The PDK used here is ASAP7 with modified .lib files: the timing, capacitance and power values were changed, while the .lef, .gds and wire RC files are unchanged. All results below are for the modified .lib, and differ from what the original PDK gives.

$ cat src/rtl/sfr04_pkg.sv
// Shared types and constants for the SRF04 range converter.
package sfr04_pkg;

  localparam int W_IN             = 16;
  localparam int W_CM             = 10;
  localparam int AVG_TAPS         = 4;
  localparam int W_SUM            = 12;
  localparam int TICKS_PER_CM_DEF = 58;
  localparam int MAX_CM_DEF       = 400;

  typedef enum logic [1:0] {
    ST_IDLE = 2'd0,
    ST_DIV  = 2'd1,
    ST_POST = 2'd2,
    ST_OUT  = 2'd3
  } state_t;

endpackage

$ cat src/rtl/sfr04_range_conv_udiv.sv
// Generic sequential restoring unsigned divider: one quotient bit per cycle,
// W_N cycles from start to a one-cycle done pulse; quotient holds until the next start.
module sfr04_udiv #(
  parameter int W_N = 17,
  parameter int W_D = 6
) (
  input  logic           clk,
  input  logic           rst_n,
  input  logic           start,
  input  logic [W_N-1:0] dividend,
  input  logic [W_D-1:0] divisor,
  output logic           done,
  output logic [W_N-1:0] quotient
);

  localparam int W_CNT = $clog2(W_N + 1);

  logic [W_D-1:0]   r_rem;
  logic [W_N-1:0]   r_quo;
  logic [W_CNT-1:0] r_cnt;
  logic             r_busy;
  logic             r_done;

  logic [W_D:0]     w_shift;
  logic             w_ge;
  logic [W_D-1:0]   w_diff;

  // The dividend shifts out of r_quo's MSB while quotient bits shift in at the LSB.
  assign w_shift = {r_rem, r_quo[W_N-1]};
  assign w_ge    = (w_shift >= {1'b0, divisor});
  assign w_diff  = w_shift[W_D-1:0] - divisor;

  always_ff @(posedge clk or negedge rst_n) begin
    if (!rst_n) begin
      r_rem  <= '0;
      r_quo  <= '0;
      r_cnt  <= '0;
      r_busy <= 1'b0;
      r_done <= 1'b0;
    end else begin
      r_done <= 1'b0;
      if (start && !r_busy) begin
        r_quo  <= dividend;
        r_rem  <= '0;
        r_cnt  <= W_CNT'(W_N);
        r_busy <= 1'b1;
      end else if (r_busy) begin
        r_rem <= w_ge ? w_diff : w_shift[W_D-1:0];
        r_quo <= {r_quo[W_N-2:0], w_ge};
        r_cnt <= r_cnt - W_CNT'(1);
        if (r_cnt == W_CNT'(1)) begin
          r_busy <= 1'b0;
          r_done <= 1'b1;
        end
      end
    end
  end

  assign done     = r_done;
  assign quotient = r_quo;

endmodule

$ cat src/rtl/sfr04_range_conv.sv
// SRF04 echo ticks -> centimetres, rounded half-up, clamped and flagged.
// Define RANGE_AVG_EN to add a 4-tap moving average over in-range results.
module sfr04_range_conv
  import sfr04_pkg::*;
#(
  parameter int TICKS_PER_CM = TICKS_PER_CM_DEF,
  parameter int MAX_CM       = MAX_CM_DEF
) (
  input  logic            clk,
  input  logic            rst_n,
  input  logic [W_IN-1:0] raw_ticks,
  input  logic            raw_valid,
  output logic [W_CM-1:0] dist_cm,
  output logic            dist_valid,
  output logic            out_of_range,
  output logic            busy,
  output logic            overrun,
  output logic [1:0]      o_dbg_state
);

  localparam int W_DIVD = W_IN + 1;
  localparam int W_DVSR = $clog2(TICKS_PER_CM + 1);
  localparam logic [W_DIVD-1:0] BIAS    = W_DIVD'(TICKS_PER_CM / 2);
  localparam logic [W_DVSR-1:0] DIVISOR = W_DVSR'(TICKS_PER_CM);
  localparam logic [W_DIVD-1:0] MAX_Q   = W_DIVD'(MAX_CM);
  localparam logic [W_CM-1:0]   MAX_VAL = W_CM'(MAX_CM);

  state_t            r_state;
  state_t            w_next;
  logic              w_start;
  logic              w_div_done;
  logic [W_DIVD-1:0] w_dividend;
  logic [W_DIVD-1:0] w_quo;

  logic              r_raw_zero;
  logic [W_CM-1:0]   r_post_dist;
  logic              r_post_oor;
  logic [W_CM-1:0]   r_dist_cm;
  logic              r_dist_valid;
  logic              r_oor;
  logic              r_overrun;

  logic [W_CM-1:0]   w_res_raw;
  logic              w_oor_raw;
  logic [W_CM-1:0]   w_res;

  // Bias for half-up rounding is added here; 17 bits so 0xFFFF + bias cannot wrap.
  assign w_dividend = {1'b0, raw_ticks} + BIAS;

  sfr04_udiv #(
    .W_N (W_DIVD),
    .W_D (W_DVSR)
  ) u_div (
    .clk      (clk),
    .rst_n    (rst_n),
    .start    (w_start),
    .dividend (w_dividend),
    .divisor  (DIVISOR),
    .done     (w_div_done),
    .quotient (w_quo)
  );

  always_ff @(posedge clk or negedge rst_n) begin
    if (!rst_n) r_state <= ST_IDLE;
    else        r_state <= w_next;
  end

  always_comb begin
    w_next  = r_state;
    w_start = 1'b0;
    case (r_state)
      ST_IDLE: begin
        if (raw_valid) begin
          w_next  = ST_DIV;
          w_start = 1'b1;
        end
      end
      ST_DIV:  if (w_div_done) w_next = ST_POST;
      ST_POST: w_next = ST_OUT;
      ST_OUT:  w_next = ST_IDLE;
      default: w_next = ST_IDLE;
    endcase
  end

  // Clamp / flag the single-sample result.
  always_comb begin
    w_res_raw = w_quo[W_CM-1:0];
    w_oor_raw = 1'b0;
    if (r_raw_zero || (w_quo == '0)) begin
      w_res_raw = '0;
      w_oor_raw = 1'b1;
    end else if (w_quo > MAX_Q) begin
      w_res_raw = MAX_VAL;
      w_oor_raw = 1'b1;
    end
  end

`ifdef RANGE_AVG_EN
  logic [W_CM-1:0]  r_hist [AVG_TAPS];
  logic             r_hist_vld;
  logic [W_SUM-1:0] w_sum;
  logic [W_SUM-1:0] w_avg_full;

  // Window is the new sample plus the newest AVG_TAPS-1 history entries;
  // an empty history behaves as if every tap already held the new sample.
  always_comb begin
    w_sum = W_SUM'(w_res_raw);
    for (int i = 0; i < AVG_TAPS - 1; i++) begin
      w_sum = w_sum + (r_hist_vld ? W_SUM'(r_hist[i]) : W_SUM'(w_res_raw));
    end
    w_avg_full = w_sum >> $clog2(AVG_TAPS);
  end

  assign w_res = w_oor_raw ? w_res_raw : w_avg_full[W_CM-1:0];

  always_ff @(posedge clk or negedge rst_n) begin
    if (!rst_n) begin
      for (int i = 0; i < AVG_TAPS; i++) r_hist[i] <= '0;
      r_hist_vld <= 1'b0;
    end else if (r_state == ST_POST && !w_oor_raw) begin
      r_hist_vld <= 1'b1;
      r_hist[0]  <= w_res_raw;
      for (int i = 1; i < AVG_TAPS; i++) begin
        r_hist[i] <= r_hist_vld ? r_hist[i-1] : w_res_raw;
      end
    end
  end
`else
  assign w_res = w_res_raw;
`endif

  always_ff @(posedge clk or negedge rst_n) begin
    if (!rst_n) begin
      r_raw_zero   <= 1'b0;
      r_post_dist  <= '0;
      r_post_oor   <= 1'b0;
      r_dist_cm    <= '0;
      r_dist_valid <= 1'b0;
      r_oor        <= 1'b0;
      r_overrun    <= 1'b0;
    end else begin
      r_dist_valid <= 1'b0;
      if (w_start) r_raw_zero <= (raw_ticks == '0);
      if (raw_valid && r_state != ST_IDLE) r_overrun <= 1'b1;
      if (r_state == ST_POST) begin
        r_post_dist <= w_res;
        r_post_oor  <= w_oor_raw;
      end
      if (r_state == ST_OUT) begin
        r_dist_cm    <= r_post_dist;
        r_oor        <= r_post_oor;
        r_dist_valid <= 1'b1;
      end
    end
  end

  assign dist_cm      = r_dist_cm;
  assign dist_valid   = r_dist_valid;
  assign out_of_range = r_oor;
  assign overrun      = r_overrun;
  assign busy         = (r_state != ST_IDLE);
  assign o_dbg_state  = r_state;

endmodule
$ cat config.mk
export PLATFORM = asap7
export DESIGN_NAME = sfr04_range_conv
export DESIGN_NICKNAME = d
export VERILOG_FILES = /design/src/rtl/sfr04_pkg.sv /design/src/rtl/sfr04_range_conv_udiv.sv /design/src/rtl/sfr04_range_conv.sv
export SDC_FILE = /design/constraint.sdc
export NUM_CORES = 1
export LEC_CHECK = 0
export ABC_AREA = 1
export BC_NLDM_LIB_FILES = /design/modified/asap7sc7p5t_AO_RVT_FF_nldm_211120.lib /design/modified/asap7sc7p5t_INVBUF_RVT_FF_nldm_220122.lib /design/modified/asap7sc7p5t_OA_RVT_FF_nldm_211120.lib /design/modified/asap7sc7p5t_SIMPLE_RVT_FF_nldm_211120.lib /design/modified/asap7sc7p5t_SEQ_RVT_FF_nldm_220123.lib
export BUFFER_PORTS_ARGS = -buffer_cell BUFx2_ASAP7_75t_R
export CAP_MARGIN = 0
export CELL_PAD_IN_SITES_DETAIL_PLACEMENT = 1
export CELL_PAD_IN_SITES_GLOBAL_PLACEMENT = 2
export CORE_MARGIN = 3
export CORE_UTILIZATION = 40
export CORNER = BC
export DETAILED_ROUTE_END_ITERATION = 16
export GPL_ROUTABILITY_DRIVEN = 0
export GPL_TIMING_DRIVEN = 0
export PLACE_DENSITY_LB_ADDON = 0.05
export SLEW_MARGIN = 20
export SYNTH_ARGS = -nofsm -noshare
export SYNTH_HDL_FRONTEND = slang
export SYNTH_SLANG_ARGS = --single-unit
export TNS_END_PERCENT = 30
$ cat constraint.sdc
# times in ps, capacitances in fF
create_clock -name clk -period 230 [get_ports clk]
set_input_delay 23 -clock clk [delete_from_list [all_inputs] [get_ports clk]]
set_output_delay 23 -clock clk [all_outputs]
set_load 5 [all_outputs]
$ cat asap7_excerpts/config.mk
# From asap7/config.mk (excerpt)
# The design's config.mk overrides what is set with ?=.
export DONT_USE_CELLS          = *x1p*_ASAP7* *xp*_ASAP7*
export DONT_USE_CELLS          += SDF* ICG*
export IO_PLACER_H             ?= M4
export IO_PLACER_V             ?= M5
export PLACE_DENSITY ?= 0.60
export MIN_ROUTING_LAYER       ?= M2
export MIN_CLK_ROUTING_LAYER   ?= M4
export MAX_ROUTING_LAYER       ?= M7
$ cat asap7_excerpts/tech.lef
# From asap7/lef/asap7_tech_1x_201209.lef (excerpt)
LAYER M1
  TYPE ROUTING ;
  DIRECTION VERTICAL ;
  PITCH 0.036 ;
  WIDTH 0.018 ;
END M1
LAYER M2
  TYPE ROUTING ;
  DIRECTION HORIZONTAL ;
  WIDTH 0.018 ;
  PITCH 0.045 0.036 ;
END M2
LAYER M3
  TYPE ROUTING ;
  DIRECTION VERTICAL ;
  PITCH 0.036 ;
  WIDTH 0.018 ;
END M3
LAYER M4
  TYPE ROUTING ;
  DIRECTION HORIZONTAL ;
  PITCH 0.048 ;
  WIDTH 0.024 ;
END M4
LAYER M5
  TYPE ROUTING ;
  DIRECTION VERTICAL ;
  PITCH 0.048 ;
  WIDTH 0.024 ;
END M5
LAYER M6
  TYPE ROUTING ;
  DIRECTION HORIZONTAL ;
  PITCH 0.064 ;
  WIDTH 0.032 ;
END M6
LAYER M7
  TYPE ROUTING ;
  DIRECTION VERTICAL ;
  PITCH 0.064 ;
  WIDTH 0.032 ;
  TYPE ROUTING ;
  DIRECTION VERTICAL ;
END M7
# From asap7/lef/asap7sc7p5t_28_R_1x_220121a.lef (excerpt)
SITE asap7sc7p5t
  CLASS CORE ;
  SIZE 0.054 BY 0.270 ;
END asap7sc7p5t
$ cat asap7_excerpts/setRC.tcl
# From asap7/setRC.tcl (excerpt)
# kohm/um and fF/um, for estimates until the routed wires are extracted.
set_layer_rc -layer M2 -resistance 4.62311E-02 -capacitance 1.84542E-01
set_layer_rc -layer M3 -resistance 3.63251E-02 -capacitance 1.53955E-01
set_layer_rc -layer M4 -resistance 2.03083E-02 -capacitance 1.89434E-01
set_layer_rc -layer M5 -resistance 1.93005E-02 -capacitance 1.71593E-01
set_layer_rc -layer M6 -resistance 1.18619E-02 -capacitance 1.76146E-01
set_layer_rc -layer M7 -resistance 1.25311E-02 -capacitance 1.47030E-01
set_wire_rc -signal -resistance 3.23151E-02 -capacitance 1.73323E-01
set_wire_rc -clock -resistance 5.13971E-02 -capacitance 1.44549E-01
$ cat asap7_excerpts/modified/cells.lib
/* modified .lib: these are not the original PDK's values */
/* Excerpt of the modified library that the flow read. Cells: for some kinds of gate, the type with
   the most total area after synthesis (run 1). It also covers part of the worst setup path after
   layout (run 1). Some of that path's arcs have their delay table, with only the index points near
   the path's slews and loads. The other tables are samples, cut to their first index points. All
   files have the units and conditions of the first. Other cells, attributes and tables are omitted.
   */
/* /design/modified/asap7sc7p5t_AO_RVT_FF_nldm_211120.lib (modified) */
library (asap7sc7p5t_AO_RVT_FF_nldm_211120) {
  delay_model : table_lookup;
  capacitive_load_unit (1,ff);
  leakage_power_unit : "1pW";
  time_unit : "1ps";
  voltage_unit : "1V";
  nom_voltage : 0.77;
  lu_table_template (delay_template_7x7_x1) {
    variable_1 : input_net_transition;
    variable_2 : total_output_net_capacitance;
  }
  power_lut_template (power_template_7x7_x1) {
    variable_1 : input_transition_time;
    variable_2 : total_output_net_capacitance;
  }
  cell (AOI21x1_ASAP7_75t_R) {
    area : 0.11664;
    leakage_power () {
      value : 45.2439;
    }
    pin (Y) {
      direction : output;
      function : "(!A1 * !B) + (!A2 * !B)";
      max_capacitance : 23.04;
      timing () {
        related_pin : "A1";
        timing_sense : negative_unate;
        timing_type : combinational;
        cell_rise (delay_template_7x7_x1) {
          index_1 ("5, 10");
          index_2 ("0.36, 0.72");
          values ( \
            "4.83419, 5.67354", \
            "5.59576, 6.52886" \
          );
        }
      }
      internal_power () {
        related_pin : "B";
        when : "(!A1 * !A2)";
        rise_power (power_template_7x7_x1) {
          index_1 ("5, 10");
          index_2 ("0.36, 0.72");
          values ( \
            "0.172144, 0.174678", \
            "0.169247, 0.170653" \
          );
        }
      }
    }
    pin (A1) {
      direction : input;
      capacitance : 1.00423;
    }
    pin (A2) {
      direction : input;
      capacitance : 0.882714;
    }
    pin (B) {
      direction : input;
      capacitance : 1.00571;
    }
  }
}
/* /design/modified/asap7sc7p5t_INVBUF_RVT_FF_nldm_220122.lib (modified) */
library (asap7sc7p5t_INVBUF_RVT_FF_nldm_211120) {
  lu_table_template (delay_template_7x7_x1) {
    variable_1 : input_net_transition;
    variable_2 : total_output_net_capacitance;
  }
  power_lut_template (power_template_7x7_x1) {
    variable_1 : input_transition_time;
    variable_2 : total_output_net_capacitance;
  }
  cell (BUFx2_ASAP7_75t_R) {
    area : 0.0729;
    pin (Y) {
      direction : output;
      function : "A";
      max_capacitance : 92.16;
      timing () {
        related_pin : "A";
        timing_sense : positive_unate;
        timing_type : combinational;
        cell_fall (delay_template_7x7_x1) {
          index_1 ("5, 10, 20");
          index_2 ("1.44, 2.88");
          values ( \
            "12.5914, 14.6692", \
            "14.131, 16.2104", \
            "17.0691, 19.1566" \
          );
        }
      }
    }
    pin (A) {
      direction : input;
      capacitance : 0.577042;
    }
  }
  cell (BUFx6f_ASAP7_75t_R) {
    area : 0.1458;
    leakage_power () {
      value : 159.167;
    }
    pin (Y) {
      direction : output;
      function : "A";
      max_capacitance : 184.32;
    }
    pin (A) {
      direction : input;
      capacitance : 1.33316;
    }
  }
  cell (INVx1_ASAP7_75t_R) {
    area : 0.04374;
    leakage_power () {
      value : 15.0035;
    }
    pin (Y) {
      direction : output;
      function : "!A";
      max_capacitance : 46.08;
      timing () {
        related_pin : "A";
        timing_sense : negative_unate;
        timing_type : combinational;
        cell_rise (delay_template_7x7_x1) {
          index_1 ("5, 10, 20");
          index_2 ("0.72, 1.44, 2.88");
          values ( \
            "4.68473, 6.46604, 9.95413", \
            "6.01789, 7.98289, 11.4553", \
            "7.90457, 10.5147, 14.6276" \
          );
        }
      }
      internal_power () {
        related_pin : "A";
        rise_power (power_template_7x7_x1) {
          index_1 ("5, 10");
          index_2 ("0.72, 1.44");
          values ( \
            "0.152992, 0.157567", \
            "0.147305, 0.150059" \
          );
        }
      }
    }
    pin (A) {
      direction : input;
      capacitance : 0.594833;
    }
  }
}
/* /design/modified/asap7sc7p5t_OA_RVT_FF_nldm_211120.lib (modified) */
library (asap7sc7p5t_OA_RVT_FF_nldm_211120) {
  lu_table_template (delay_template_7x7_x1) {
    variable_1 : input_net_transition;
    variable_2 : total_output_net_capacitance;
  }
  cell (OA21x2_ASAP7_75t_R) {
    area : 0.10206;
    leakage_power () {
      value : 63.9322;
    }
    pin (Y) {
      direction : output;
      function : "(A1 * B) + (A2 * B)";
      max_capacitance : 92.16;
      timing () {
        related_pin : "A1";
        timing_sense : positive_unate;
        timing_type : combinational;
        cell_rise (delay_template_7x7_x1) {
          index_1 ("5, 10, 20");
          index_2 ("1.44, 2.88");
          values ( \
            "16.0957, 18.7", \
            "17.5997, 20.2046", \
            "20.4832, 23.0613" \
          );
        }
      }
    }
    pin (A1) {
      direction : input;
      capacitance : 0.742028;
    }
    pin (A2) {
      direction : input;
      capacitance : 0.778188;
    }
    pin (B) {
      direction : input;
      capacitance : 0.763585;
    }
  }
}
/* /design/modified/asap7sc7p5t_SIMPLE_RVT_FF_nldm_211120.lib (modified) */
library (asap7sc7p5t_SIMPLE_RVT_FF_nldm_250407) {
  lu_table_template (delay_template_7x7) {
    variable_1 : input_net_transition;
    variable_2 : total_output_net_capacitance;
  }
  cell (AND2x2_ASAP7_75t_R) {
    area : 0.08748;
    cell_leakage_power : 66.7143;
    leakage_power () {
      value : 66.7143;
    }
    pin (Y) {
      direction : output;
      function : "(A * B)";
      max_capacitance : 92.16;
    }
    pin (A) {
      direction : input;
      capacitance : 0.627735;
    }
    pin (B) {
      direction : input;
      capacitance : 0.640482;
    }
  }
  cell (AND3x4_ASAP7_75t_R) {
    area : 0.20412;
    pin (Y) {
      direction : output;
      function : "(A * B * C)";
      max_capacitance : 184.32;
      timing () {
        related_pin : "A";
        timing_sense : positive_unate;
        timing_type : combinational;
        cell_rise (delay_template_7x7) {
          index_1 ("20, 40, 80");
          index_2 ("2.88, 5.76, 11.52");
          values ( \
            "18.896, 21.3061, 25.3175", \
            "22.1785, 24.6399, 28.729", \
            "26.5299, 28.9841, 33.0034" \
          );
        }
      }
    }
    pin (A) {
      direction : input;
      capacitance : 1.20464;
    }
    pin (B) {
      direction : input;
      capacitance : 1.15519;
    }
    pin (C) {
      direction : input;
      capacitance : 1.19457;
    }
  }
  cell (NAND2x1_ASAP7_75t_R) {
    area : 0.08748;
    cell_leakage_power : 39.4323;
    leakage_power () {
      value : 39.4323;
    }
    pin (Y) {
      direction : output;
      function : "(!A) + (!B)";
      max_capacitance : 46.08;
    }
    pin (A) {
      direction : input;
      capacitance : 1.23004;
    }
    pin (B) {
      direction : input;
      capacitance : 1.23183;
    }
  }
  cell (NAND2x2_ASAP7_75t_R) {
    area : 0.1458;
    pin (Y) {
      direction : output;
      function : "(!A) + (!B)";
      max_capacitance : 92.16;
      timing () {
        related_pin : "B";
        timing_sense : negative_unate;
        timing_type : combinational;
        cell_fall (delay_template_7x7) {
          index_1 ("20, 40");
          index_2 ("5.76, 11.52");
          values ( \
            "11.6068, 16.748", \
            "14.5915, 21.2131" \
          );
        }
      }
    }
    pin (A) {
      direction : input;
      capacitance : 2.39296;
    }
    pin (B) {
      direction : input;
      capacitance : 2.53281;
    }
  }
  cell (NOR2x1_ASAP7_75t_R) {
    area : 0.08748;
    cell_leakage_power : 37.157;
    leakage_power () {
      value : 37.157;
    }
    pin (Y) {
      direction : output;
      function : "(!A * !B)";
      max_capacitance : 46.08;
      timing () {
        related_pin : "A";
        timing_sense : negative_unate;
        timing_type : combinational;
        cell_rise (delay_template_7x7) {
          index_1 ("5, 10");
          index_2 ("0.72, 1.44, 2.88");
          values ( \
            "7.68816, 9.82867, 14.0152", \
            "9.06912, 11.278, 15.4855" \
          );
        }
      }
    }
    pin (A) {
      direction : input;
      capacitance : 0.947813;
    }
    pin (B) {
      direction : input;
      capacitance : 0.960645;
    }
  }
  cell (OR2x2_ASAP7_75t_R) {
    area : 0.08748;
    cell_leakage_power : 74.7593;
    leakage_power () {
      value : 74.7593;
    }
    pin (Y) {
      direction : output;
      function : "(A) + (B)";
      max_capacitance : 92.16;
      timing () {
        related_pin : "A";
        timing_sense : positive_unate;
        timing_type : combinational;
        cell_rise (delay_template_7x7) {
          index_1 ("5, 10, 20");
          index_2 ("1.44, 2.88");
          values ( \
            "18.8545, 21.9635", \
            "20.9146, 24.0156", \
            "24.7974, 27.8982" \
          );
        }
      }
    }
    pin (A) {
      direction : input;
      capacitance : 0.470778;
    }
    pin (B) {
      direction : input;
      capacitance : 0.469074;
    }
  }
  cell (TIEHIx1_ASAP7_75t_R) {
    area : 0.04374;
    cell_leakage_power : 0.484314;
    leakage_power () {
      value : 0.484314;
    }
    pin (H) {
      direction : output;
      function : "1";
    }
  }
  cell (XOR2x2_ASAP7_75t_R) {
    area : 0.16038;
    cell_leakage_power : 104.095;
    leakage_power () {
      value : 104.095;
    }
    pin (Y) {
      direction : output;
      function : "(A * !B) + (!A * B)";
      max_capacitance : 92.16;
      timing () {
        related_pin : "A";
        timing_sense : non_unate;
        timing_type : combinational;
        cell_rise (delay_template_7x7) {
          index_1 ("5, 10, 20");
          index_2 ("1.44, 2.88");
          values ( \
            "21.8279, 24.2709", \
            "23.2145, 25.6613", \
            "25.6259, 28.0747" \
          );
        }
      }
    }
    pin (A) {
      direction : input;
      capacitance : 0.866369;
    }
    pin (B) {
      direction : input;
      capacitance : 0.941114;
    }
  }
}
/* /design/modified/asap7sc7p5t_SEQ_RVT_FF_nldm_220123.lib (modified) */
library (asap7sc7p5t_SEQ_RVT_FF_nldm_220123) {
  lu_table_template (delay_template_7x7) {
    variable_1 : input_net_transition;
    variable_2 : total_output_net_capacitance;
  }
  power_lut_template (passive_power_template_7x1) {
    variable_1 : input_transition_time;
  }
  cell (DFFASRHQNx1_ASAP7_75t_R) {
    area : 0.37908;
    leakage_power () {
      value : 125.843;
    }
    pin (QN) {
      direction : output;
      function : "IQN";
      max_capacitance : 46.08;
      timing () {
        related_pin : "CLK";
        timing_sense : non_unate;
        timing_type : rising_edge;
        cell_rise (delay_template_7x7) {
          index_1 ("20, 40");
          index_2 ("2.88, 5.76");
          values ( \
            "57.1114, 68.0487", \
            "61.5504, 72.4869" \
          );
        }
      }
    }
    pin (CLK) {
      direction : input;
      capacitance : 0.488057;
      internal_power () {
        when : "(!D * !RESETN * !SETN * !QN)";
        rise_power (passive_power_template_7x1) {
          index_1 ("5, 10, 20");
          values ( \
            "0.2676, 0.263728, 0.259978" \
          );
        }
      }
    }
    pin (D) {
      direction : input;
      capacitance : 0.604726;
    }
    pin (RESETN) {
      direction : input;
      capacitance : 0.778822;
    }
    pin (SETN) {
      direction : input;
      capacitance : 1.12953;
    }
    ff (IQN,IQNN) {
      clear : "!SETN";
      clocked_on : "CLK";
      next_state : "!D";
      preset : "!RESETN";
    }
  }
}
(results with the modified .lib)
# ---- Cells and area after synthesis (run 1), for the excerpt's cell types
# cell count area_um2
set synth_cells_by_type {}
lappend synth_cells_by_type {DFFASRHQNx1 55 20.849}
lappend synth_cells_by_type {AOI21x1 31 3.616}
lappend synth_cells_by_type {INVx1 75 3.280}
lappend synth_cells_by_type {NOR2x1 32 2.799}
lappend synth_cells_by_type {NAND2x1 24 2.100}
lappend synth_cells_by_type {AND2x2 16 1.400}
lappend synth_cells_by_type {OA21x2 11 1.123}
lappend synth_cells_by_type {XOR2x2 5 0.802}
lappend synth_cells_by_type {BUFx6f 3 0.437}
lappend synth_cells_by_type {BUFx2 5 0.364}
lappend synth_cells_by_type {AND3x4 1 0.204}
lappend synth_cells_by_type {NAND2x2 1 0.146}
lappend synth_cells_by_type {OR2x2 1 0.087}
lappend synth_cells_by_type {TIEHIx1 1 0.044}
lappend synth_cells_by_type {{types not in the excerpt (22)} 90 10.950}
lappend synth_cells_by_type {{all cells} 351 48.201}

# ---- Slew, load and delay along the final worst setup path (run 1)
# With extracted wires. A load is pins plus wire; the timer also models wire resistance, so a delay can differ from the table's value at that load.
dict set report layout_path_start {
  path_type {register -> register}
  launch_clk_at_ps 41.6
}
# cell pins edges input_wire_delay_ps input_slew_ps output_load_fF cell_delay_ps t_out_ps
set layout_arcs {}
lappend layout_arcs {DFFASRHQNx1 {CLK -> QN} {rise -> rise} 0.0 20.3 5.28 65.7 107.3}
lappend layout_arcs {AND3x4 {A -> Y} {rise -> rise} 1.1 48.5 10.03 27.1 135.5}
lappend layout_arcs {NAND2x2 {B -> Y} {rise -> fall} 2.7 21.8 7.36 12.7 150.8}
lappend layout_arcs {BUFx6f {A -> Y} {fall -> fall} 1.9 21.5 11.59 18.4 171.1}
lappend layout_arcs {AOI21x1 {B -> Y} {fall -> rise} 3.3 17.1 2.93 13.8 188.2}
lappend layout_arcs {AOI21x1 {A2 -> Y} {rise -> fall} 0.2 22.5 0.66 6.7 195.1}
lappend layout_arcs {BUFx2 {A -> Y} {fall -> fall} 0.1 8.3 1.10 13.1 208.3}
lappend layout_arcs {AOI21x1 {A1 -> Y} {fall -> rise} 0.1 5.7 0.68 5.7 214.1}
dict set report layout_capture {
  arrival_ps 214.1
  required_ps 259.9
  path_slack_ps 45.8
}

(results with the modified .lib)
==> summary.md, run 1 <==
| Metric | Value |
|---|---|
| CP required | `260 ps` |
| Vias in the first global route | `3,062` |
| Period utilisation layout | `80.1%` |
| Share of cells above drive strength 1 | `approximately a quarter` |
| WHS Path Cells | `4` |
| Num CTS Buffers | `5` |
| CTS clock-pin slew for the worst setup and hold paths | `22 ps` |
| Final hold viol count | `0` |
| Most used cells in the layout excluding fill and tap cells | `75 x INVx1, 55 x DFFASRHQNx1, 55 x TIEHIx1, 48 x BUFx2, 32 x NOR2x1` |
| WP data arrival | `roughly 210 ps` |
| Reg-to-reg slack, setup | `about 46 ps` |
| R2r endpoint | `u_div.quotient[13]` |
| Worst Hold Slack | `0.101 ps` |
| DR WL M3 | `about 450 um` |
| DR iter-0 viols | `78` |
| Final worst path period need | `~180 ps` |
| First-pass GRT wire length | `1540 um` |
| Fmax | `between 5 and 6 GHz` |
| Via/cell ratio | `approximately 5.8` |
| Static leakage | `15.8 nW` |
| Seq/Total Area, Yosys | `between 40 and 50%` |
| Die Ht | `between 15 and 20 um` |
| Mapped Area | `roughly 48 um^2` |
| Hold Path Origin | `raw_ticks[12]` |
| Worst Max-Slew Pin Slew | `175 ps` |
| Peak VDD IR | `between 10 and 15 mV` |
| RSZ-0062 raised after global routing | `no` |
| Worst skew pair latency | `43 ps` |
| Finished Layout Cells | `roughly 530` |
| Critical path class | `flip-flop to flip-flop` |
| Worst Setup End Kind | `flip-flop` |
| RR Startpoint | `o_dbg_state[0]` |
| Reg2Reg Depth | `7` |
| Antenna viol nets, final | `0` |
| IO Port Bufs | `33` |
| HPWL after detailed placement | `752 um` |
| Setup bufs post-CTS | `0` |
| Core ar. | `115 um^2` |
| CTS tree | `built` |
| DIE WIDTH | `17.0 um` |
| Total number of vias | `a little over 3,000` |
| M2 Wirelength | `396 um` |
| # H-tree levels | `2` |
| #FFs+latches synth | `55` |
| Largest net degree at the start of global routing | `56` |
| Ys flop type | `DFFASRHQNx1` |
| Cells after Synth | `351` |
| DR top layer | `M5` |
| Setup crit start kind | `flip-flop` |
| Synthesis-to-layout area growth | `18.2%` |
| Power Dens Cells | `29,600 nW/um^2` |
| Diode count | `0` |
| Final instance area | `roughly 57 um^2` |
| DRT Pass-1 Iters | `4` |
| Post-synth cell types | `36` |
| Avg WL per Cell | `about 1.8 um` |
| Finished Core Util | `49.6%` |
| Site Rows | `39` |
| Dpl cells | `516` |
| Routed WL | `between 900 and 1000 um` |
| Cts repair resizes | `0` |
| Die area | `288 um^2` |
| Endpoints failing setup | `0` |
| M4 routed WL | `81 um` |
| Hold_buf cts | `10` |
| Total I/O pin count | `35` |
| Warnings from Yosys | `1` |
| Fill count | `797` |
| Initial Util | `a little over two fifths` |
| Gr usage total | `4.13%` |
| Clock Sinks | `55` |
| Grt total ovfl | `0` |
| Final Max Tran Viols | `0` |
| Root Driver | `BUFx4` |
| Average size of a mapped cell | `0.137 um^2` |
| Most common cell after layout, fill and taps aside | `INVx1` |
| # nets final | `474` |
| Slew HR | `between 40% and 50%` |
| Area after DPL | `55.2 um^2` |
| Status | `complete, no violations` |
| Setup_tns | `0 ps` |
| Clk buf depth | `2` |
| Async S/R FF share, synth | `between 90% and 100%` |
| Worst hold path class | `input port to flip-flop` |
| # DRC | `0` |
| Max Cap Viol | `0` |
| CP Max Fanout | `10` |
| WHS Endpoint | `u_div.quotient[12]` |
| Clock skew | `roughly 3.5 ps` |
==> worst max-delay path: stages (launching register included) <==
cell and delay [ps]:
DFFASRHQNx1 66, AND3x4 27, NAND2x2 13, BUFx6f 18
AOI21x1 14, AOI21x1 7, BUFx2 13, AOI21x1 6
==> stage by stage <==
| stage | setup slack (ps) | power, W |
|---|---|---|
| finish | 45.8 | 0.00168 |
| global route | 38.3 | 0.00178 |
| CTS | 45.5 | 0.00171 |
| detailed placement | 49.1 | 0.00149 |
| global placement | 50.2 | 0.00147 |
| floorplan | 59.2 | 0.00132 |
==> power by group <==
| part | internal [W] | leakage (nW) | switching [W] |
|---|---|---|---|
| combinational | 0.000320 | 11.2 | 0.000588 |
| clock | 0.0000943 | 0.476 | 0.000118 |
| sequential | 0.000442 | 4.14 | 0.000121 |
| total | 0.000857 | 15.8 | 0.000828 |
==> Yosys cell counts (2+ instances only) <==
cell type | count | area share [%]
AND4x1 | 4 | 0.85
NOR2x2 | 2 | 0.60
AO221x1 | 4 | 1.2
OAI21x1 | 2 | 0.48
NAND2x1 | 24 | 4.4
AO21x1 | 19 | 3.4
BUFx3 | 3 | 0.54
AND2x2 | 16 | 2.9
AO31x2 | 6 | 2.9
AOI21x1 | 31 | 7.5
DFFASRHQNx1 | 55 | 43
XOR2x2 | 5 | 1.7
BUFx6f | 3 | 0.91
INVx1 | 75 | 6.8
AND3x1 | 13 | 2.4
AOI211x1 | 5 | 1.8
OA21x2 | 11 | 2.3
AOI221x1 | 2 | 0.85
AOI22x1 | 13 | 3.9
INVx2 | 6 | 0.73
NOR2x1 | 32 | 5.8
NAND3x1 | 2 | 0.67
BUFx2 | 5 | 0.76
==> metal layers <==
metal | up-vias | global-route usage (%)
M5 | 0 | 1.15
M3 | 73 | 8.14
M6 | 0 | 0
M1 | 1273 | -
M2 | 1730 | 8.90
M4 | 20 | 1.91
M7 | - | 0
==> sequential cells by signal, indices dropped and copies added, names as in the netlist <==
signal / cells
dist_cm: 9
u_div.r_busy: 1
out_of_range: 1
r_post_oor: 1
r_raw_zero: 1
u_div.r_rem: 6
u_div.r_cnt: 5
r_post_dist: 9
dist_valid: 1
u_div.quotient: 17
u_div.done: 1
o_dbg_state: 2
overrun: 1
==> cells by family after synthesis <==
logic type | count (synthesis) | synth area share [%]
xor gates and xnor gates | 6 | 2.00
DFF | 55 | 43.3
and+or+nand+nor | 98 | 19.0
other | 2 | 0.181
buffers and inverters | 93 | 9.98
AOI/OAI and AO/OA | 97 | 25.6
==> cell type report <==
cell class / instances / area (um^2) / area share [%]
flip-flops and latches: 55 / 20.8 / 36.6
inverters: 81 / 3.63 / 6.37
repair buffers: 43 / 3.13 / 5.50
well taps: 78 / 2.27 / 3.99
plain buffers: 12 / 1.18 / 2.07
clock inverters: 2 / 0.146 / 0.256
clock buffers: 6 / 0.831 / 1.46
tie cells: 56 / 2.45 / 4.30
multi-input cells: 201 / 22.5 / 39.4
==> worst max path at each step <==
stage                    from            endpoint  slack [ps]  cells after the start
5_1_grt        u_div.r_rem[0]   u_div.quotient[0]          38                      6
3_5_place_dp   u_div.r_rem[0]   u_div.quotient[0]          49                      6
6_report       o_dbg_state[0]  u_div.quotient[13]          46                      7
4_1_cts        o_dbg_state[0]  u_div.quotient[13]          45                      7
2_1_floorplan  o_dbg_state[0]      r_post_dist[0]          59                      5
3_3_place_gp   u_div.r_rem[0]   u_div.quotient[0]          50                      6
Power figures use the tool's default switching activity.
==> inputs of run 2 (changes only) <==
--- a/config.mk
+++ b/config.mk
@@ -5,7 +5,7 @@
 export SDC_FILE = /design/constraint.sdc
 export NUM_CORES = 1
 export LEC_CHECK = 0
-export ABC_AREA = 1
+export ABC_AREA = 0
 export BC_NLDM_LIB_FILES = /design/modified/asap7sc7p5t_AO_RVT_FF_nldm_211120.lib /design/modified/asap7sc7p5t_INVBUF_RVT_FF_nldm_220122.lib /design/modified/asap7sc7p5t_OA_RVT_FF_nldm_211120.lib /design/modified/asap7sc7p5t_SIMPLE_RVT_FF_nldm_211120.lib /design/modified/asap7sc7p5t_SEQ_RVT_FF_nldm_220123.lib
 export BUFFER_PORTS_ARGS = -buffer_cell BUFx2_ASAP7_75t_R
 export CAP_MARGIN = 0
==> constraint.sdc (replaced) <==
# times in ps, capacitances in fF
create_clock -name clk -period 180 [get_ports clk]
set_input_delay 18 -clock clk [delete_from_list [all_inputs] [get_ports clk]]
set_output_delay 18 -clock clk [all_outputs]
set_load 5 [all_outputs]
(results with the modified .lib)
==> run 2 against run 1 <==
Effect of this change: the run now ends with negative setup slack unresolved; sequential cell count stayed put; combinational power rose by 22%; fmax down 5.2%; wire length decreased by 2.6%; synthesized cell count shrank 17%; power is 22% higher; sequential power grew 24%; register-to-register slack worse by 60 ps; first-iteration DRC count down 36%; non-clock buffer count grew 28.
==> summary.md, run 2 <==
| Metric | Value |
|---|---|
| Status | `complete, but fails checks (was complete, no violations)` |
| Failing checks | `negative setup slack` |
| Switch Pwr | `0.000909 W (was 0.000828 W)` |
| Reg2Reg Depth | `7 (unchanged)` |
| P_int | `0.00114 W (was 0.000857 W)` |
| CTS clock-pin slew for the worst setup and hold paths | `33 ps (was 22 ps)` |
| DRT Pass-1 Iters | `4 (unchanged)` |
| Core ar. | `104 um^2 (was 115 um^2)` |
| Reg-to-reg slack, setup | `-14 ps (was 46 ps)` |
| Switch share | `44.3% (was 49.1%)` |
| Final worst path period need | `194 ps (was 184 ps)` |
| Endpoints failing setup | `12 (was 0)` |
| Peak VDD IR | `10.9 mV (was 10.7 mV)` |
| Setup crit start kind | `flip-flop (unchanged)` |
| CP endpoint | `r_post_dist[1] (was u_div.quotient[13])` |
| Final hold viol count | `0 (unchanged)` |
| Most frequent cell after synthesis | `DFFASRHQNx1 (was INVx1)` |
| Finished Layout Cells | `493 (was 534)` |
| Worst Setup End Kind | `flip-flop (unchanged)` |
| Total I/O pin count | `35 (unchanged)` |
| CP required | `206 ps (was 260 ps)` |
| Vias in the first global route | `2,970 (was 3,062)` |
| Power consumption | `0.00205 W (was 0.00168 W)` |
| Top post-synthesis cells by count | `55 x DFFASRHQNx1, 35 x INVx1, 22 x AO21x1 (was 75 x INVx1, 55 x DFFASRHQNx1, 32 x NOR2x1)` |
| WP data arrival | `221 ps (was 214 ps)` |
| Grt total ovfl | `0 (unchanged)` |
| Critical path origin | `o_dbg_state[0] (unchanged)` |
| Worst Max-Slew Pin Slew | `172 ps (was 175 ps)` |
| CP max stage delay | `50 ps (was 66 ps)` |
| # H-tree levels | `2 (unchanged)` |
| Gr usage total | `4.30% (was 4.13%)` |
| IO Port Bufs | `33 (unchanged)` |
| Post-synth cell types | `34 (was 36)` |
| Slew HR | `46.3% (was 45.4%)` |
| Avg WL per Cell | `1.89 um (was 1.79 um)` |
| DIE WIDTH | `16.4 um (was 17.0 um)` |
| Setup ws final | `-14.3 ps (was 45.8 ps)` |
| Via/cell ratio | `6.06 (was 5.80)` |
| Total number of vias | `2,986 (was 3,096)` |
| Critical path depth | `7 (unchanged)` |
| Top delay family on crit path | `simple AND/OR/NAND/NOR gates (was flip-flops)` |
| Period utilisation layout | `108% (was 80.1%)` |
| Ys flop type | `DFFASRHQNx1 (unchanged)` |
| Seq/Total Area, Yosys | `48.1% (was 43.3%)` |
| Cells after Synth | `291 (was 351)` |
| Average size of a mapped cell | `0.149 um^2 (was 0.137 um^2)` |
| Die area | `269 um^2 (was 288 um^2)` |
| Final instance area | `54.5 um^2 (was 56.9 um^2)` |
| Dpl cells | `452 (was 516)` |
| Diode count | `0 (unchanged)` |
| M4 routed WL | `86 um (was 81 um)` |
| Static leakage | `16.9 nW (was 15.8 nW)` |
| RR Startpoint | `o_dbg_state[0] (unchanged)` |
| Largest net degree at the start of global routing | `56 (unchanged)` |
| CP Max Fanout | `7 (was 10)` |
| Leading area contributor after synthesis | `DFFASRHQNx1 (unchanged)` |
| # nets final | `437 (was 474)` |
| Num CTS Buffers | `5 (unchanged)` |
| Area after DPL | `50.3 um^2 (was 55.2 um^2)` |
| Worst Hold Slack | `2.70 ps (was 0.101 ps)` |
| Max Cap Viol | `0 (unchanged)` |
| RSZ-0062 raised after global routing | `yes (was no)` |
| Combinational Power Share | `54.1% (was 53.9%)` |
| Top cells by area, synth | `DFFASRHQNx1 48%, OAI22x1 4.7%, OA21x2 4.7% (was DFFASRHQNx1 43%, AOI21x1 7.5%, INVx1 6.8%)` |
| #FFs+latches synth | `55 (unchanged)` |
| Root Driver | `BUFx2 (was BUFx4)` |
| Largest register FFs | `17 (unchanged)` |
| DR WL M3 | `456 um (was 454 um)` |
| Power Dens Cells | `37,600 nW/um^2 (was 29,600 nW/um^2)` |
| Slowest-stage cell, CP | `DFFASRHQNx1 (unchanged)` |
| Mapped Area | `43.3 um^2 (was 48.2 um^2)` |
| First-pass GRT wire length | `1500 um (was 1540 um)` |
| # DRC | `0 (unchanged)` |
| Clk buf depth | `2 (unchanged)` |
| Async S/R FF share, synth | `100% (unchanged)` |
| Warnings from Yosys | `1 (unchanged)` |
| Fmax | `5.15 GHz (was 5.43 GHz)` |
| Most used cells in the layout excluding fill and tap cells | `55 x DFFASRHQNx1, 55 x TIEHIx1, 51 x BUFx2, 35 x BUFx3, 33 x INVx1 (was 75 x INVx1, 55 x DFFASRHQNx1, 55 x TIEHIx1, 48 x BUFx2, 32 x NOR2x1)` |
| Clock share of power | `11.8% (was 12.6%)` |
| Clock Sinks | `55 (unchanged)` |
| Share of cells above drive strength 1 | `35.6% (was 25.2%)` |
| Synthesis-to-layout area growth | `25.8% (was 18.2%)` |
| Critical path class | `flip-flop to flip-flop (unchanged)` |
| WP buf/inv | `3 (was 2)` |
| R2r endpoint | `r_post_dist[1] (was u_div.quotient[13])` |
| Initial Util | `41.8% (was 42.0%)` |
| Die Ht | `16.4 um (was 17.0 um)` |
| Antenna viol nets, final | `0 (unchanged)` |
| Share of the synthesized area in the top cell type | `48.1% (was 43.3%)` |
| DR iter-0 viols | `50 (was 78)` |
| Crit path cell chain | `BUFx3, INVx4, OR3x1, AO21x1, OR3x1, BUFx3, OAI22x1 (was AND3x4, NAND2x2, BUFx6f, AOI21x1, AOI21x1, BUFx2, AOI21x1)` |
| Clock skew | `4.64 ps (was 3.52 ps)` |
| M2 Wirelength | `360 um (was 396 um)` |
| Worst skew pair latency | `42 ps (was 43 ps)` |
| CTS tree | `built (unchanged)` |
| Site Rows | `37 (was 39)` |
| Final Max Tran Viols | `0 (unchanged)` |
| HPWL after detailed placement | `703 um (was 752 um)` |
| Routed WL | `931 um (was 956 um)` |
| Worst hold path class | `input port to flip-flop (unchanged)` |
| Power share of the sequential group | `34.0% (was 33.4%)` |
==> run 2: changes by cell type after synthesis, sizes merged, moves of 9 or more <==
cell   delta
INV      -46
AOI21    -25
NOR2     -24
OAI22    +13
AOI22    -11
OR3      +11
OA21      +9
==> run 2: power groups by stage <==
stage	Combinational, W	Sequential, W	Clock (W)
final	0.00111	0.000698	0.000243
after global placement	0.000867	0.000773	0
after CTS	0.00111	0.000699	0.000246
after detailed placement	0.000879	0.000778	0
after floorplan	0.000722	0.000747	0
after global routing	0.00118	0.000712	0.000258
==> run 2: routing by layer <==
| layer | part of all wire, % | up-vias | GRT usage [%] |
|---|---|---|---|
| M3 | 49 | 96 | 8.85 |
| M1 | - | 1201 | - |
| M6 | 0 | 0 | 0 |
| M7 | 0 | - | 0 |
| M5 | 2.9 | 0 | 1.15 |
| M4 | 9.2 | 17 | 1.73 |
| M2 | 39 | 1672 | 9.08 |
==> run 2: worst register-to-register path, stage by stage (launching register included) <==
cell,delay [ps]
DFFASRHQNx1,50
BUFx3,17
INVx4,5
OR3x1,32
AO21x1,17
OR3x1,25
BUFx3,20
OAI22x1,14
==> run 2: repair_timing <==
action / 4_1_cts / 5_1_grt
endpoints found under the hold margin: 5 / 2
resized for setup: 9 / 6
setup buffers: 29 / 2
endpoints found under the setup margin: 31 / 36
gates cloned: 0 / 0
hold buffers: 5 / 1
pin swaps: 13 / 3
==> run 2: logic make-up (layout without fill, tap and decap cells) <==
kind of cell              after synthesis  in the layout  synth area share, %
buffers and inverters                  52            126                 6.39
and+or+nand+nor                        87             87                 18.7
other                                   2             56                0.202
DFF                                    55             55                 48.1
AOI/OAI and AO/OA                      85             85                 22.8
xor gates and xnor gates               10             10                 3.70
==> run 2: how the worst min path moves through the flow <==
stage | start | endpoint | slack [ps] | cells past startpoint
2_1_floorplan | rst_n | dist_cm[0] | -1 | 0
6_report | raw_ticks[10] | r_raw_zero | 3 | 3
3_3_place_gp | raw_valid | overrun | 32 | 2
4_1_cts | raw_ticks[10] | r_raw_zero | 0.7 | 3
5_1_grt | raw_ticks[10] | r_raw_zero | 0.6 | 3
3_5_place_dp | raw_valid | overrun | 32 | 2
==> run 2: cell type report <==
type	instances	area, um^2
sequential	55	20.8
tie	56	2.45
clock inverter	2	0.146
tap	74	2.16
inverter	35	1.59
buffer	14	1.22
multi-input combinational	182	19.9
fill	758	49.1
clock buffer	6	0.685
timing repair buffer	69	5.48
==> run 2: stage by stage <==
stage / util, % / setup WS, ps / TNS, ps
2_1_floorplan: - / -13.2 / -164
4_1_cts: 52.4 / -16.1 / -104
3_3_place_gp: 48.6 / -40.0 / -344
6_report: 52.6 / -14.3 / -94.7
5_1_grt: 52.6 / -21.8 / -204
3_5_place_dp: 48.6 / -40.0 / -357
==> inputs of run 3 (changes only) <==
==> constraint.sdc (replaced) <==
# times in ps, capacitances in fF
create_clock -name clk -period 180 [get_ports clk]
set_input_delay 36 -clock clk [delete_from_list [all_inputs] [get_ports clk]]
set_output_delay 36 -clock clk [all_outputs]
set_load 5 [all_outputs]
(results with the modified .lib)
==> run 3 against run 2 <==
Effect of this change: the flow still finishes with violations (negative setup slack); sequential cell count did not move; hold slack better by 6.6 ps; first-iteration DRC count up 30%; largest cell class unchanged; design area fell by 0.45%; sequential power grew 2%; sequential share of layout area is 0.17 points higher; combinational power barely moved; wire length rose by 0.11%; power decreased by 0.62%.
==> summary.md, run 3 (synthesis gave the netlist of run 2 again) <==
| Metric | Value |
|---|---|
| Status | `complete, but fails checks (unchanged)` |
| Failing checks | `negative setup slack (unchanged)` |
| Share of cells above drive strength 1 | `34.8% (was 35.6%)` |
| First-pass GRT wire length | `1440 um (was 1500 um)` |
| DR iter-0 viols | `65 (was 50)` |
| Worst Max-Slew Pin Slew | `174 ps (was 172 ps)` |
| Final worst path period need | `196 ps (was 194 ps)` |
| # H-tree levels | `2 (unchanged)` |
| Hold Path Origin | `raw_ticks[15] (was raw_ticks[10])` |
| Worst Hold Slack | `9.30 ps (was 2.70 ps)` |
| Static leakage | `17.1 nW (was 16.9 nW)` |
| CTS tree | `built (unchanged)` |
| Total number of vias | `3,042 (was 2,986)` |
| Initial Util | `41.8% (unchanged)` |
| Most used cells in the layout excluding fill and tap cells | `55 x DFFASRHQNx1, 55 x TIEHIx1, 46 x BUFx2, 33 x INVx1, 33 x BUFx3 (was 55 x DFFASRHQNx1, 55 x TIEHIx1, 51 x BUFx2, 35 x BUFx3, 33 x INVx1)` |
| Fmax | `5.11 GHz (was 5.15 GHz)` |
| CP max stage delay | `51 ps (was 50 ps)` |
| Power Dens Cells | `37,600 nW/um^2 (about the same)` |
| Peak VDD IR | `10.9 mV (about the same)` |
| # nets final | `432 (was 437)` |
| Endpoints failing setup | `22 (was 12)` |
| Max Cap Viol | `0 (unchanged)` |
| Root Driver | `BUFx2 (unchanged)` |
| Finished Core Util | `52.4% (was 52.6%)` |
| Reg-to-reg slack, setup | `-16 ps (was -14 ps)` |
| Gr usage total | `4.13% (was 4.30%)` |
| CP Max Fanout | `7 (unchanged)` |
| Top delay family on crit path | `simple AND/OR/NAND/NOR gates (unchanged)` |
| M4 routed WL | `79 um (was 86 um)` |
| Slew HR | `45.5% (was 46.3%)` |
| Period utilisation layout | `109% (was 108%)` |
| Synthesis-to-layout area growth | `25.2% (was 25.8%)` |
| CP required | `206 ps (about the same)` |
| Fill count | `742 (was 758)` |
| RSZ-0062 raised after global routing | `yes (unchanged)` |
| WHS Path Cells | `3 (unchanged)` |
| Total I/O pin count | `35 (unchanged)` |
| Final instance area | `54.3 um^2 (was 54.5 um^2)` |
| Avg WL per Cell | `1.91 um (was 1.89 um)` |
| Setup crit start kind | `flip-flop (unchanged)` |
| Diode count | `0 (unchanged)` |
| Via/cell ratio | `6.23 (was 6.06)` |
| Site Rows | `37 (unchanged)` |
| DR WL M3 | `455 um (was 456 um)` |
| Crit path cell chain | `BUFx3, INVx4, OR3x1, AO21x1, OR3x1, BUFx3, OAI22x1 (unchanged)` |
| Clock skew | `4.68 ps (was 4.64 ps)` |
| Routed WL | `932 um (was 931 um)` |
| Die area | `269 um^2 (unchanged)` |
| RR Startpoint | `o_dbg_state[0] (unchanged)` |
| Largest net degree at the start of global routing | `56 (unchanged)` |
| WHS Endpoint | `u_div.quotient[16] (was r_raw_zero)` |
| Vias in the first global route | `2,882 (was 2,970)` |
| CTS clock-pin slew for the worst setup and hold paths | `34 ps (was 33 ps)` |
| DIE WIDTH | `16.4 um (unchanged)` |
| WP data arrival | `221 ps (about the same)` |
| # DRC | `0 (unchanged)` |
| Final hold viol count | `0 (unchanged)` |
| Num CTS Buffers | `5 (unchanged)` |
| Worst hold path class | `input port to flip-flop (unchanged)` |
| Clk buf depth | `2 (unchanged)` |
| Worst skew pair latency | `42 ps (about the same)` |
| IO Port Bufs | `33 (unchanged)` |
| Setup ws final | `-15.7 ps (was -14.3 ps)` |
| Core ar. | `104 um^2 (unchanged)` |
| Largest register FFs | `17 (unchanged)` |
| R2r endpoint | `r_post_dist[1] (unchanged)` |
| Worst Setup End Kind | `flip-flop (unchanged)` |
| WP buf/inv | `3 (unchanged)` |
| HPWL after detailed placement | `706 um (was 703 um)` |
| Slowest-stage cell, CP | `DFFASRHQNx1 (unchanged)` |
| Area after DPL | `50.3 um^2 (unchanged)` |
| DRT Pass-1 Iters | `2 (was 4)` |
| Die Ht | `16.4 um (unchanged)` |
| M2 Wirelength | `372 um (was 360 um)` |
| Reg2Reg Depth | `7 (unchanged)` |
| Critical path class | `flip-flop to flip-flop (unchanged)` |
| Clock Sinks | `55 (unchanged)` |
| Antenna viol nets, final | `0 (unchanged)` |
| Final Max Tran Viols | `0 (unchanged)` |
| Grt total ovfl | `0 (unchanged)` |
==> run 3: cell types whose count changed in the layout (fill, tap and decap cells not counted) <==
cell and delta:
BUFx3 -2, BUFx2 -5, BUFx6f +2
==> run 3: what timing repair did <==
item / 4_1_cts / 5_1_grt
endpoints found under the hold margin: 0 / 1
setup buffers: 18 / 12
pin swaps: 10 / 6
gates cloned: 0 / 1
setup endpoints to repair: 32 / 34
hold buffers: 0 / 1
gates resized for setup: 12 / 8
==> run 3: how the worst max path moves through the flow <==
stage	start	endpoint	slack (ps)	cells past startpoint
2_1_floorplan	o_dbg_state[0]	r_post_dist[6]	-13	7
4_1_cts	o_dbg_state[0]	r_post_dist[1]	-17	7
3_5_place_dp	raw_ticks[9]	r_raw_zero	-41	6
5_1_grt	o_dbg_state[0]	r_post_dist[6]	-21	7
6_report	o_dbg_state[0]	r_post_dist[1]	-16	7
3_3_place_gp	raw_ticks[9]	r_raw_zero	-42	6
==> run 3: layer usage <==
| layer | GRT usage [%] | up-vias | part of all wire (%) |
|---|---|---|---|
| M1 | - | 1191 | - |
| M2 | 8.62 | 1730 | 40 |
| M3 | 8.47 | 106 | 49 |
| M4 | 1.77 | 15 | 8.5 |
| M5 | 1.16 | 0 | 2.6 |
| M6 | 0 | 0 | 0 |
| M7 | 0 | - | 0 |
==> run 3: final cells by class <==
type	count	area, um^2	share of cell area, %
sequential	55	20.8	38.4
multi-input combinational	182	19.9	36.7
timing repair buffer	64	5.25	9.67
tie	56	2.45	4.51
tap	74	2.16	3.98
inverter	35	1.59	2.93
buffer	14	1.21	2.23
clock buffer	6	0.685	1.26
clock inverter	2	0.146	0.269
==> run 3: report_power, final <==
| part | switching [W] | leakage, nW | total (W) | internal [W] |
|---|---|---|---|---|
| registers | 0.000146 | 4.10 | 0.000710 | 0.000565 |
| clock network | 0.000146 | 0.377 | 0.000239 | 0.0000929 |
| logic | 0.000614 | 12.6 | 0.00109 | 0.000475 |
==> run 3: metrics by stage <==
stage / power (W) / setup TNS (ps) / setup WS (ps) / instances
after CTS: 0.00199 / -129 / -16.6 / 475
after floorplan: 0.00147 / -165 / -13.2 / 345
after global placement: 0.00164 / -339 / -41.5 / 452
after global routing: 0.00213 / -259 / -20.7 / 488
after detailed placement: 0.00166 / -365 / -41.3 / 452
final: 0.00204 / -145 / -15.7 / 488
==> run 3: worst min-delay path, stage by stage <==
cell,delay [ps]
BUFx2,12
AND3x1,9
AO21x1,10
